**config.mk**
```make
export PLATFORM = asap7
export DESIGN_NAME = byte_mem_arbiter
export DESIGN_NICKNAME = d
export VERILOG_FILES = /design/src/rtl/byte_mem_arbiter.sv
export SDC_FILE = /design/constraint.sdc
export NUM_CORES = 1
export LEC_CHECK = 0
export ABC_CLOCK_PERIOD_IN_PS = 520
export BUFFER_PORTS_ARGS = -buffer_cell BUFx2_ASAP7_75t_R
export CAP_MARGIN = 20
export CORE_AREA = 1 1 9.7 9.9
export CORNER = WC
export CTS_CLUSTER_SIZE = 8
export DETAILED_ROUTE_END_ITERATION = 8
export DIE_AREA = 0 0 10.7 10.9
export PLACE_DENSITY_LB_ADDON = 0.08
export REMOVE_ABC_BUFFERS = 1
export SLEW_MARGIN = 10
export SYNTH_ARGS = -nofsm -noshare
export SYNTH_HDL_FRONTEND = slang
export SYNTH_SLANG_ARGS = --single-unit
```
**constraint.sdc**
```tcl
# times in ps, capacitances in fF
create_clock -name clk -period 520 [get_ports clk]
set_clock_uncertainty 20 [all_clocks]
set_input_delay 104 -clock clk [delete_from_list [all_inputs] [get_ports clk]]
set_output_delay 104 -clock clk [all_outputs]
set_load 0.5 [all_outputs]
```
**src/rtl/byte_mem_arbiter.sv**
```systemverilog
// byte_mem_arbiter: two-requester arbiter onto one byte-wide memory port, with round-robin
// grant, hold-grant lock and an in-order read return pipeline.
// Define BYTE_MEM_ARB_LOCK_TIMEOUT_EN to build the forced lock release after LOCK_TIMEOUT idle cycles.
module byte_mem_arbiter #(
    parameter int unsigned READ_LATENCY = 2,
    parameter int unsigned LOCK_TIMEOUT = 64
) (
    input  logic        clk,
    input  logic        reset_n,
    input  logic [1:0]  req_rd,
    input  logic [1:0]  req_wr,
    input  logic [1:0]  req_lock,
    input  logic [63:0] req_addr,
    input  logic [15:0] req_wr_data,
    output logic [1:0]  req_ack,
    output logic [1:0]  req_rd_valid,
    output logic [15:0] req_rd_data,
    output logic        mem_rd,
    output logic        mem_wr,
    output logic [31:0] mem_addr,
    output logic [7:0]  mem_wr_data,
    input  logic [7:0]  mem_rd_data,
    output logic        lock_timeout
);

    typedef enum logic {
        ST_UNLOCKED = 1'b0,
        ST_LOCKED   = 1'b1
    } state_t;

    state_t                  r_state;
    state_t                  w_state_nxt;
    logic                    r_lock_id;
    logic                    w_lock_id_nxt;
    logic                    r_rr;
    logic                    w_rr_nxt;
    logic [1:0]              w_req;
    logic [1:0]              w_lock_req;
    logic                    w_held;
    logic                    w_force;
    logic                    w_gnt_vld;
    logic                    w_gnt_id;
    logic                    w_gnt_wr;
    logic [READ_LATENCY-1:0] r_pv;
    logic [READ_LATENCY-1:0] r_pid;
    logic [1:0]              r_rd_valid;
    logic [15:0]             r_rd_data;

    if (READ_LATENCY < 1 || READ_LATENCY > 8) begin : g_bad_latency
        $error("byte_mem_arbiter: READ_LATENCY must be 1..8");
    end
    if (LOCK_TIMEOUT < 1) begin : g_bad_timeout
        $error("byte_mem_arbiter: LOCK_TIMEOUT must be at least 1");
    end

    assign w_req = req_rd | req_wr;

`ifdef BYTE_MEM_ARB_LOCK_TIMEOUT_EN
    localparam int unsigned CNT_W = $clog2(LOCK_TIMEOUT + 1);

    logic [CNT_W-1:0] r_to_cnt;
    logic             r_timeout;
    logic             r_ign;
    logic             r_ign_id;

    // After a forced release the old owner's lock is masked until it is seen low
    assign w_lock_req   = r_ign ? (req_lock & ~(2'b01 << r_ign_id)) : req_lock;
    assign w_force      = w_held && !w_gnt_vld &&
                          ((r_to_cnt + CNT_W'(1)) == CNT_W'(LOCK_TIMEOUT));
    assign lock_timeout = r_timeout;

    always_ff @(posedge clk or negedge reset_n) begin
        if (!reset_n) begin
            r_to_cnt  <= '0;
            r_timeout <= 1'b0;
            r_ign     <= 1'b0;
            r_ign_id  <= 1'b0;
        end else begin
            if (w_held && !w_gnt_vld && !w_force) begin
                r_to_cnt <= r_to_cnt + CNT_W'(1);
            end else begin
                r_to_cnt <= '0;
            end
            if (w_force) begin
                r_timeout <= 1'b1;
                r_ign     <= 1'b1;
                r_ign_id  <= r_lock_id;
            end else if (r_ign && !req_lock[r_ign_id]) begin
                r_ign     <= 1'b0;
            end
        end
    end
`else
    assign w_lock_req   = req_lock;
    assign w_force      = 1'b0;
    assign lock_timeout = 1'b0;
`endif

    // Arbitration, lock next-state and memory-side drive
    always_comb begin
        w_held        = 1'b0;
        w_gnt_vld     = 1'b0;
        w_gnt_id      = 1'b0;
        w_gnt_wr      = 1'b0;
        w_state_nxt   = ST_UNLOCKED;
        w_lock_id_nxt = r_lock_id;
        w_rr_nxt      = r_rr;
        req_ack       = 2'b00;
        mem_rd        = 1'b0;
        mem_wr        = 1'b0;
        mem_addr      = 32'h0;
        mem_wr_data   = 8'h0;

        w_held = (r_state == ST_LOCKED) && w_lock_req[r_lock_id];
        if (w_held) begin
            w_gnt_vld = w_req[r_lock_id];
            w_gnt_id  = r_lock_id;
        end else if (w_req == 2'b11) begin
            w_gnt_vld = 1'b1;
            w_gnt_id  = r_rr;
        end else if (w_req != 2'b00) begin
            w_gnt_vld = 1'b1;
            w_gnt_id  = w_req[1];
        end
        w_gnt_wr = req_wr[w_gnt_id];

        if (w_gnt_vld) begin
            w_rr_nxt = ~w_gnt_id;
        end
        if (w_gnt_vld && w_lock_req[w_gnt_id]) begin
            w_state_nxt   = ST_LOCKED;
            w_lock_id_nxt = w_gnt_id;
        end else if (w_held && !w_force) begin
            w_state_nxt   = ST_LOCKED;
        end

        if (reset_n && w_gnt_vld) begin
            req_ack     = 2'b01 << w_gnt_id;
            mem_rd      = !w_gnt_wr;
            mem_wr      = w_gnt_wr;
            mem_addr    = w_gnt_id ? req_addr[63:32] : req_addr[31:0];
            mem_wr_data = w_gnt_id ? req_wr_data[15:8] : req_wr_data[7:0];
        end
    end

    always_ff @(posedge clk or negedge reset_n) begin
        if (!reset_n) begin
            r_state   <= ST_UNLOCKED;
            r_lock_id <= 1'b0;
            r_rr      <= 1'b0;
        end else begin
            r_state   <= w_state_nxt;
            r_lock_id <= w_lock_id_nxt;
            r_rr      <= w_rr_nxt;
        end
    end

    // Read return pipeline: valid + requester id only, data captured from memory at the tail
    always_ff @(posedge clk or negedge reset_n) begin
        if (!reset_n) begin
            r_pv       <= '0;
            r_pid      <= '0;
            r_rd_valid <= 2'b00;
            r_rd_data  <= 16'h0;
        end else begin
            r_pv[0]  <= w_gnt_vld && !w_gnt_wr;
            r_pid[0] <= w_gnt_id;
            for (int unsigned k = 1; k < READ_LATENCY; k++) begin
                r_pv[k]  <= r_pv[k-1];
                r_pid[k] <= r_pid[k-1];
            end
            r_rd_valid <= 2'b00;
            if (r_pv[READ_LATENCY-1]) begin
                r_rd_valid <= 2'b01 << r_pid[READ_LATENCY-1];
                if (r_pid[READ_LATENCY-1]) begin
                    r_rd_data[15:8] <= mem_rd_data;
                end else begin
                    r_rd_data[7:0]  <= mem_rd_data;
                end
            end
        end
    end

    assign req_rd_valid = r_rd_valid;
    assign req_rd_data  = r_rd_data;

endmodule

```
-- Word level (Yosys, flattened, before mapping)
Cells that the tools add are included.
- register bits after elaboration: 25
- latch bits: 0
- bits in writable memories: 0
- bits in read-only memories: 0
- input bits: 96
- memories kept: 0
- add/subtract/negate cells: 0
- $mul: 0
- divide/modulo/power cells: 0
- $lt $le $gt $ge: 2
- eq/ne operators: 1
- shift operators: 2
- muxes and demuxes: 24
- bitwise operators: 3
- reductions and logical operators: 8
- operator list (operator ; count):
    32-bit 2-to-1 mux ; 2
    1-bit 2-to-1 mux ; 18
    8-bit 2-to-1 mux ; 2
    1-bit logical AND ; 4
    1-bit by 2-bit < comparator with 1-bit output (second input constant) ; 2
    2-bit 2-to-1 mux ; 2
    2-bit AND reduction ; 2
    1-bit by 1-bit << shifter with 2-bit output (first input constant) ; 2
    2-bit equality test (second input constant) ; 1
    1-bit inverter ; 2
    2-bit bitwise OR ; 1
    2-bit nonzero test ; 1
    1-bit logical NOT ; 1

-- Logic depth before layout (Yosys ltp)
Gate-level depths: netlist of the first run.
- word-level depth: 9
- depth in mapped cells: 7
- depth with buffers taken out: 6

-- Least setup slack after synthesis of the first run
Ideal clock, no wire load.
- kind: input to output
- start point: input req_wr[1]
- end point: output mem_addr[0]
- arrival: 402.6 ps
- required time: 396.0 ps
- setup slack: -6.6 ps
- stages: 7
- path buffers: 1
- cell sequence: OR2x2 > OA211x2 > OAI21x1 > INVx4 > BUFx4f > AND2x2 > OA21x2
- longest elaborated chain between the ends: 7
- RTL lines (what ; RTL line ; RTL):
    from (decl) ; 11 ; input logic [1:0] req_wr,
    2-bit bitwise OR * ; 56 ; assign w_req = req_rd | req_wr;
    2-bit nonzero test ; 121 ; end else if (w_req != 2'b00) begin
    1-bit 2-to-1 mux ; 121 ;
    1-bit 2-to-1 mux ; 118 ; end else if (w_req == 2'b11) begin
    1-bit 2-to-1 mux ; 115 ; if (w_held) begin
    32-bit 2-to-1 mux / 1-bit logical AND (equally long branches) ; 141, 137 ;
    32-bit 2-to-1 mux * ; 137 ; if (reset_n && w_gnt_vld) begin
    to (decl) ; 20 ; output logic [31:0] mem_addr,
Mark *: on every way between the ends. The rest lies on a longest branch, timed or not. The select of a mux whose other input is x is not followed.

-- Worst setup path after layout of the first run
- start point: register r_lock_id
- end point: output mem_addr[2]
- longest elaborated chain between the ends: 6
- RTL lines (what ; RTL line ; RTL):
    from (decl) ; 33 ; logic r_lock_id;
    from (signal assigned) ; 153 ; r_lock_id <= w_lock_id_nxt;
    1-bit 2-to-1 mux (not written as such) (2 in a row) ; 114 ; w_held = (r_state == ST_LOCKED) && w_lock_req[r_lock_id];
    1-bit logical AND ; 114 ;
    1-bit 2-to-1 mux ; 115 ;
    32-bit 2-to-1 mux / 1-bit logical AND (equally long branches) ; 141, 137 ;
    32-bit 2-to-1 mux * ; 137 ;
Marks and branches as above.

==> flow_summary.ini, run 1 <==
[drt]
routed_wl_um = 847
wl_per_cell_um = 1.63
routed_via_density = 5.55
wl_m4_um = 110
antenna_left = 0
drt-m2-wl_um = 265
drtIter0Drc = 12
dr_wl_m3_um = 364
drt_pass1_iterations = 2
drcViolationCount = 0
vias = 2882

[worst_setup_path]
timing.critical_path.arrival_ps = 469
worstSetupStartpointType = register
r2r_cells = 15
crit_fanout = 15
r2r_start = r_state$_DFF_PN0_
startpoint = r_lock_id$_DFFE_PN0P_
end_kind = output port
worstPathRequired_ps = 396
setup.worst_path.class = register to output port

[synth]
syn_area_per_cell_um2 = 0.115
yosysWarnings = 1
synth_comb_area_leader = simple AND/OR/NAND/NOR gates
synthArstFlopShare_pct = 100
synth_fa_ha_area_share_pct = 0
synth_cell_types = 22
synth.yosys.seq_area_share_pct = 32.2
synth_top_area_share_pct = 32.2
netlist_area_um2 = 29.5
yosys-top-cells-area = DFFASRHQNx1, AND2x2, OA21x2
synth_xor_area_share_pct = 0
synthSimpleGateAreaFrac_pct = 33.9
synth_compound_area_share_pct = 24.2
synth_ff_type = DFFASRHQNx1
synth_seq_cells = 25
syn_inst = 256
synth.largest_area_cell = DFFASRHQNx1

[hold_path]
min_path_type = input pin to register
hold_start = mem_rd_data[6]
holdPathStages = 2

[layout]
fill_cells = 459
finalNetCount = 552
stdcell_count = 519
area_growth_syn_to_layout_pct = 56.5
num_antenna_cells = 0
utilization_pct = 61.8
drive_above_1_share_pct = 72.1

[job]
cap_violations = 0

[clock_network]
numCtsBuffers = 3
clk_pin_slew_ps = 63
cts_tree = done
cts_num_sinks = 25
clockBufferDepth = 2
cts-root-buf = BUFx2
h-tree-depth = 1
clkLatencyLatePin_ps = 71

[die]
io-pin-count = 159
die_w_um = 10.7
fp.dieArea_um2 = 117
coreArea_um2 = 74.6
num_rows = 32
fp.dieH_um = 10.9
start_util_pct = 39.5

[status]
violations = negative setup slack
outcome = complete, but fails checks

[sta]
tns_ps = -3152
finalCriticalPeriod_ps = 593
fmaxAchievable_mhz = 1690
rsz0062_at_grt = yes
worst_pin_slew_ps = 205
finalSetupViolCount = 45
worst_hold_slack_ps = 29.8
slew_headroom_pct = 36.0
final_max_slew_viol_count = 0
hold_viol = 0
fin_ws_ps = -73.0
post-route-period-util_pct = 114

[global_route]
grt_usage_pct = 8.81
grt_start_max_net_pins = 26
grt_pass1_wl_mm = 1.33
grt.overflow.total = 0
grt_pass1_vias = 2909

[place]
dp.final_hpwl_um = 666
gp_congestion = 0.558
placedCellCount = 498
io_buffer_count = 157

[power_and_ir_drop]
leakage_uw = 0.558
ir_drop_mv = 1.82
power-per-cell-area_nw_per_um2 = 7880
final timing paths:
kind	endpoint	slack [ps]
setup / recovery	mem_addr[2]	-73
hold / removal	req_rd_data[6]$_DFFE_PN0P_	30
setup reg to reg	r_state$_DFF_PN0_	-47
hold reg to reg	r_pv[1]$_DFF_PN0_	46
max in group asynchronous	req_rd_data[12]$_DFFE_PN0P_	372
min in group asynchronous	req_rd_data[9]$_DFFE_PN0P_	59
per-stage QoR:
step	instance area, um2	power, uW	setup slack (ps)
after global routing	46.1	381	-94.2
after CTS	45.8	359	-73.0
after global placement	43.7	313	-47.1
after floorplan	29.0	245	-189
final	46.1	363	-73.0
after detailed placement	43.7	314	-49.8
worst max-delay path, stage by stage, from the launching register on:
cell and delay (ps):
DFFASRHQNx1 114, INVx1 42, OR3x1 55, AO22x1 45, AND2x2 42, BUFx6f 39
OA21x2 30, BUFx2 29
repair_timing:
item,in CTS,in global routing
setup buffers,14,1
endpoints found under the setup margin,44,45
gates resized for setup,17,13
pin swaps,1,1
gates cloned,3,0
hold buffers,0,0
logic make-up (layout without fill, tap and decap cells):
family | after synthesis | count (layout)
compound gates | 70 | 70
buf+inv | 46 | 221
flops | 25 | 25
other cells | 2 | 26
simple gates | 113 | 113
power breakdown:
group,total [uW],switching [uW],internal (uW)
registers,89.7,14.3,75.4
logic,255,102,153
clock network,18.6,12.4,6.12
total,363,128,234
cells in the mapped netlist (2+ instances only):
master,count
AND4x1,2
OAI21x1,3
AND2x2,84
NAND2x1,3
BUFx4f,3
OA21x2,43
INVx1,27
OR2x2,2
AO22x1,4
BUFx2,14
AO21x1,16
OA211x2,3
NOR2x1,16
AND3x1,2
DFFASRHQNx1,25
OR3x1,3
cells in the final DEF, fill, tap and decap left out, drive strengths merged:
cell	n
AO22	4
AND3	2
BUF	192
NOR3	1
TIEHI	25
OAI21	3
OA21	43
INV	29
AND4	2
AO21	16
OR2	2
AND2	84
NAND2	3
OR3	3
AO32	1
NOR2	16
DFFASRHQN	25
OA211	3
TIELO	1
final cells by class:
class / count / area [um2] / share of cell area (%)
inverters: 28 / 1.30 / 2.81
well taps: 64 / 1.87 / 4.05
flip-flops and latches: 25 / 9.48 / 20.6
multi-input cells: 183 / 17.2 / 37.3
tie cells: 26 / 1.14 / 2.47
repair buffers: 188 / 14.7 / 32.0
repair inverters: 1 / 0.117 / 0.253
clock buffers: 4 / 0.292 / 0.632
metal layers:
| metal | part of all wire (%) | track usage [%] | vias to the layer above |
|---|---|---|---|
| M1 | - | - | 1180 |
| M2 | 31 | 16.6 | 1388 |
| M3 | 43 | 15.9 | 208 |
| M4 | 13 | 4.89 | 106 |
| M5 | 13 | 6.40 | 0 |
| M6 | 0 | 0 | 0 |
| M7 | 0 | 0 | - |
registers in the layout (all words and copies together) (netlist names):
register / count
r_lock_id: 1
r_pid: 2
r_pv: 2
r_rr: 1
r_state: 1
req_rd_data: 16
req_rd_valid: 2
Note: power is estimated with default switching activity, not from simulation.
==> inputs of run 2 (changes only) <==
--- a/config.mk
+++ b/config.mk
@@ -5,14 +5,15 @@
 export SDC_FILE = /design/constraint.sdc
 export NUM_CORES = 1
 export LEC_CHECK = 0
+export ABC_AREA = 1
 export ABC_CLOCK_PERIOD_IN_PS = 520
-export BUFFER_PORTS_ARGS = -buffer_cell BUFx2_ASAP7_75t_R
+export BUFFER_PORTS_ARGS = -buffer_cell BUFx4_ASAP7_75t_R
 export CAP_MARGIN = 20
-export CORE_AREA = 1 1 9.7 9.9
+export CORE_AREA = 1 1 10 10.2
 export CORNER = WC
 export CTS_CLUSTER_SIZE = 8
 export DETAILED_ROUTE_END_ITERATION = 8
-export DIE_AREA = 0 0 10.7 10.9
+export DIE_AREA = 0 0 11 11.2
 export PLACE_DENSITY_LB_ADDON = 0.08
 export REMOVE_ABC_BUFFERS = 1
 export SLEW_MARGIN = 10
==> flow_summary.ini, run 2 <==
[clock_network]
cts_num_sinks = 25
numCtsBuffers = 3
clk_pin_slew_ps = 61
cts-root-buf = BUFx2
cts_tree = done
h-tree-depth = 1
clockBufferDepth = 2
clkLatencyLatePin_ps = 70
cts_hold_buf = 0

[worst_setup_path]
crit_fanout = 11
worstPathRequired_ps = 396
r2r_cells = 7
path_buf_inv = 4
end_kind = output port
max_stage_delay_ps = 117
cp_common_cell = AOI21x1
slowest_stage = DFFASRHQNx1
crit_path_cell_trace = BUFx3 -> AND3x1 -> AOI21x1 -> INVx3 -> BUFx6f -> NAND2x1 -> AOI21x1 -> BUFx4
worstSetupStartpointType = register
cpLargestDelayFamily = buffers and inverters
timing.critical_path.arrival_ps = 471
crit_cells = 8
setup.worst_path.class = register to output port

[sta]
finalSetupViolCount = 44
final_max_slew_viol_count = 0
rsz0062_at_grt = yes
hold_viol = 0
slew_headroom_pct = 29.6
worst_pin_slew_ps = 225
fmaxAchievable_mhz = 1680
post-route-period-util_pct = 114
finalCriticalPeriod_ps = 595
fin_ws_ps = -75.0

[drt]
drt_pass1_iterations = 4
vias = 2940
drt-m2-wl_um = 248
routed_wl_um = 840
wl_per_cell_um = 1.57
dr_wl_m3_um = 356
antenna_left = 0
drtIter0Drc = 61
routed_via_density = 5.51
routed.top_layer = M5
wl_m4_um = 158
drcViolationCount = 0

[place]
dp.final_hpwl_um = 748
io_buffer_count = 157
gp_congestion = 0.588
placedCellCount = 526

[power_and_ir_drop]
leakage_uw = 0.640
power-per-cell-area_nw_per_um2 = 7950
ir_drop_mv = 2.36

[synth]
synth_cell_types = 20
netlist_area_um2 = 31.8
syn_area_per_cell_um2 = 0.120
syn_inst = 265
ys_top_cells_by_count = NAND2x1, AOI21x1, INVx1
synth.yosys.seq_area_share_pct = 29.8
synth_top_area_share_pct = 29.8
yosys-top-cells-area = DFFASRHQNx1, NAND2x1, AOI21x1
synth_seq_cells = 25
synth_ff_type = DFFASRHQNx1
synth.largest_area_cell = DFFASRHQNx1
yosysWarnings = 1
synthArstFlopShare_pct = 100
synth_most_common_cell = NAND2x1

[die]
io-pin-count = 159
die_w_um = 11
num_rows = 33
coreArea_um2 = 79.9
fp.dieH_um = 11.2
fp.dieArea_um2 = 123
start_util_pct = 39.9

[layout]
area_growth_syn_to_layout_pct = 65.8
largest_reg_flops = 16
mostFrequentLayoutCells = BUFx4, NAND2x1, AOI21x1
num_antenna_cells = 0
drive_above_1_share_pct = 42.9
mostFrequentLayoutCell = BUFx4
finalNetCount = 565
utilization_pct = 66.1
stdcell_count = 534

[global_route]
grt_start_max_net_pins = 26
grt_pass1_wl_mm = 1.38
grt_pass1_vias = 3023
grt.overflow.total = 0
grt_usage_pct = 8.49

[job]
cap_violations = 0

[hold_path]
min_path_type = input pin to register
holdPathStages = 2

[status]
violations = negative setup slack
outcome = complete, but fails checks
## run 2: changes by cell type after synthesis, sizes merged, moves of 2 or more
| cell | previous run | this run |
|---|---|---|
| AND2 | 84 | 0 |
| AND4 | 2 | 0 |
| AO22 | 4 | 0 |
| AOI21 | 0 | 47 |
| NAND2 | 3 | 85 |
| NAND3 | 0 | 2 |
| NOR2 | 16 | 27 |
| OA21 | 43 | 0 |
| OA211 | 3 | 0 |
| OAI21 | 3 | 8 |
| OR3 | 3 | 0 |
## run 2: worst paths after layout
path	from	endpoint	slack (ps)
max	r_lock_id$_DFFE_PN0P_	mem_addr[28]	-75
min	mem_rd_data[6]	req_rd_data[6]$_DFFE_PN0P_	43
max reg2reg	r_lock_id$_DFFE_PN0P_	r_pv[0]$_DFF_PN0_	111
min reg2reg	r_pid[0]$_DFF_PN0_	r_pid[1]$_DFF_PN0_	47
max in group asynchronous	reset_n	r_pid[0]$_DFF_PN0_	371
min in group asynchronous	reset_n	req_rd_data[15]$_DFFE_PN0P_	65
## run 2: cell families after synthesis
group / share of synthesized area, %
AOI/OAI and AO/OA: 25.4
and+or+nand+nor: 33.5
DFF: 29.8
buffers and inverters: 11.0
other: 0.275
## run 2: area by class of cell
cell class                      count  area (um2)
Clock buffer                        4       0.292
Tie cell                           26        1.14
Inverter                           29        1.30
Fill cell                         470        27.1
Sequential cell                    25        9.48
Multi-Input combinational cell    191        18.8
Timing Repair Buffer              193        19.8
Tap cell                           66        1.92
## run 2: power by group
part	switching, uW	internal (uW)
clock	12.0	6.12
sequential	14.3	75.1
combinational	150	162
## run 2: what timing repair did
action,CTS,global route
pin swaps,4,0
endpoints found under the setup margin,44,44
gates resized for setup,8,3
setup buffers,4,0
## run 2: per-stage QoR
stage | setup WS [ps] | cell area [um2] | hold slack [ps] | total power [uW] | TNS, ps
floorplan | -515 | 30.6 | 47.2 | 272 | -23087
global placement | -13.4 | 51.8 | 47.8 | 395 | -331
detailed placement | -19.0 | 51.8 | 48.2 | 397 | -495
CTS | -75.9 | 52.6 | 42.9 | 420 | -3195
global route | -95.1 | 52.8 | 38.2 | 441 | -3981
finish | -75.0 | 52.8 | 42.9 | 420 | -3063
## run 2: per-layer routing
metal  GRT usage [%]  up-vias
M4              7.79       79
M5              4.43        0
M3              15.4      241
M2              14.7     1416
M6                 0        0
M7                 0        -
M1                 -     1204
==> inputs of run 3 (changes only) <==
--- a/config.mk
+++ b/config.mk
@@ -5,15 +5,14 @@
 export SDC_FILE = /design/constraint.sdc
 export NUM_CORES = 1
 export LEC_CHECK = 0
-export ABC_AREA = 1
-export ABC_CLOCK_PERIOD_IN_PS = 520
+export ABC_CLOCK_PERIOD_IN_PS = 540
 export BUFFER_PORTS_ARGS = -buffer_cell BUFx4_ASAP7_75t_R
 export CAP_MARGIN = 20
-export CORE_AREA = 1 1 10 10.2
+export CORE_AREA = 1 1 9.7 9.9
 export CORNER = WC
 export CTS_CLUSTER_SIZE = 8
 export DETAILED_ROUTE_END_ITERATION = 8
-export DIE_AREA = 0 0 11 11.2
+export DIE_AREA = 0 0 10.7 10.9
 export PLACE_DENSITY_LB_ADDON = 0.08
 export REMOVE_ABC_BUFFERS = 1
 export SLEW_MARGIN = 10
==> constraint.sdc (replaced) <==
# times in ps, capacitances in fF
create_clock -name clk -period 540 [get_ports clk]
set_clock_uncertainty 20 [all_clocks]
set_input_delay 108 -clock clk [delete_from_list [all_inputs] [get_ports clk]]
set_output_delay 108 -clock clk [all_outputs]
set_load 0.5 [all_outputs]
==> flow_summary.ini, run 3 (synthesis results as in run 1) <==
[status]
outcome = complete, but fails checks
violations = negative setup slack

[clock_network]
h-tree-depth = 1
cts_num_sinks = 25
cts-root-buf = BUFx2
cts_tree = done
cts_hold_buf = 0
numCtsBuffers = 3
clockBufferDepth = 2
clkLatencyLatePin_ps = 72
clk_pin_slew_ps = 62

[die]
start_util_pct = 39.5
fp.dieArea_um2 = 117
num_rows = 32
die_w_um = 10.7
coreArea_um2 = 74.6
fp.dieH_um = 10.9
io-pin-count = 159

[global_route]
grt.overflow.total = 0
grt_pass1_wl_mm = 1.35
grt_start_max_net_pins = 26
grt_use_m3_pct = 16.9
busiest_layer = M3
use_m4_pct = 4.96
grt.m2_usage_pct = 16.7
grt_pass1_vias = 2882
grt_usage_pct = 8.98

[worst_setup_path]
slowest_stage = DFFASRHQNx1
setup.worst_path.class = register to output port
worstPathRequired_ps = 412
timing.critical_path.arrival_ps = 483
max_stage_delay_ps = 111
worstSetupStartpointType = register
crit_path_cell_trace = OAI21x1 -> OA211x2 -> OAI21x1 -> BUFx6f -> BUFx6f -> AND2x2 -> OA21x2 -> BUFx4
end_kind = output port
crit_fanout = 18

[drt]
routed_wl_um = 858
wl_per_cell_um = 1.68
antenna_left = 0
drt_pass1_iterations = 3
vias = 2880
drcViolationCount = 0
routed_via_density = 5.65
drtIter0Drc = 59

[place]
io_buffer_count = 157
gp_congestion = 0.558
dp.final_hpwl_um = 704
placedCellCount = 498
postPlaceCellArea_um2 = 48.2

[layout]
finalInstanceArea_um2 = 49.9
drive_above_1_share_pct = 71.3
mostFrequentLayoutCells = BUFx4, AND2x2, OA21x2
finalNetCount = 543
stdcell_count = 510
area_growth_syn_to_layout_pct = 69.3
num_antenna_cells = 0
largest_reg_flops = 16
mostFrequentLayoutCell = BUFx4

[hold_path]
min_path_type = input pin to register

[sta]
final_max_slew_viol_count = 0
fmaxAchievable_mhz = 1640
rsz0062_at_grt = yes
finalCriticalPeriod_ps = 611
worst_pin_slew_ps = 212
slew_headroom_pct = 33.8
finalSetupViolCount = 44
hold_viol = 0
fin_ws_ps = -71.1
post-route-period-util_pct = 113
tns_ps = -3010

[power_and_ir_drop]
ir_drop_mv = 1.83
leakage_uw = 0.686
power-per-cell-area_nw_per_um2 = 7360

[job]
cap_violations = 0
## run 3: changes by cell type in the layout (fill, tap and decap cells not counted), sizes merged, moves of 3 or more
cell and change:
OA21 +43, OAI21 -5, AO22 +4, OR3 +3, BUF -14, OA211 +3
NAND2 -82, AOI21 -47, AND2 +84, NOR2 -11
## run 3: path summary, 6_finish.rpt
check	from	endpoint	slack, ps	cells after the start
max	r_rr$_DFFE_PN0P_	mem_addr[2]	-71	8
min	mem_rd_data[7]	req_rd_data[7]$_DFFE_PN0P_	46	2
max reg2reg	r_rr$_DFFE_PN0P_	r_rr$_DFFE_PN0P_	112	8
min reg2reg	r_pid[0]$_DFF_PN0_	r_pid[1]$_DFF_PN0_	46	1
max in group asynchronous	reset_n	r_state$_DFF_PN0_	386	2
min in group asynchronous	reset_n	req_rd_data[2]$_DFFE_PN0P_	70	2
## run 3: critical path, delay by kind of cell (launching register included)
family	cells	cell delay (ps)
buf+inv	3	117
compound gates	4	145
flops	1	111
simple gates	1	35
## run 3: power by group
group          switching [uW]  total (uW)  internal, uW
clock network            12.2        18.1          5.89
logic                    95.7         262           166
registers                13.9        86.5          72.6
total                     122         367           245
## run 3: final cells by class
type,instances,area (um2)
Inverter,28,1.30
Timing Repair Buffer,179,18.5
Tap cell,64,1.87
Fill cell,442,24.8
Timing Repair inverter,1,0.117
Multi-Input combinational cell,183,17.2
Tie cell,26,1.14
Clock buffer,4,0.292
Sequential cell,25,9.48
## run 3: timing repair
action                     in CTS  in global routing
cloned                          2                  0
setup buffers                   4                  2
resized for setup              18                  2
setup endpoints to repair      44                 44
pin swaps                       1                  0
## run 3: per-layer routing
layer | up-vias | routed length (um)
M4 | 101 | 106
M7 | - | 0
M5 | 0 | 101
M1 | 1162 | -
M2 | 1402 | 270
M6 | 0 | 0
M3 | 215 | 380
## run 3: metrics by stage
stage | power [uW] | utilization, % | hold slack [ps] | setup slack (ps)
floorplan | 236 | - | 47.2 | -177
global placement | 329 | 64.6 | 47.4 | -52.6
detailed placement | 331 | 64.6 | 48.2 | -55.1
CTS | 367 | 66.5 | 45.6 | -64.9
global route | 384 | 66.8 | 40.8 | -89.5
finish | 367 | 66.8 | 45.9 | -71.1
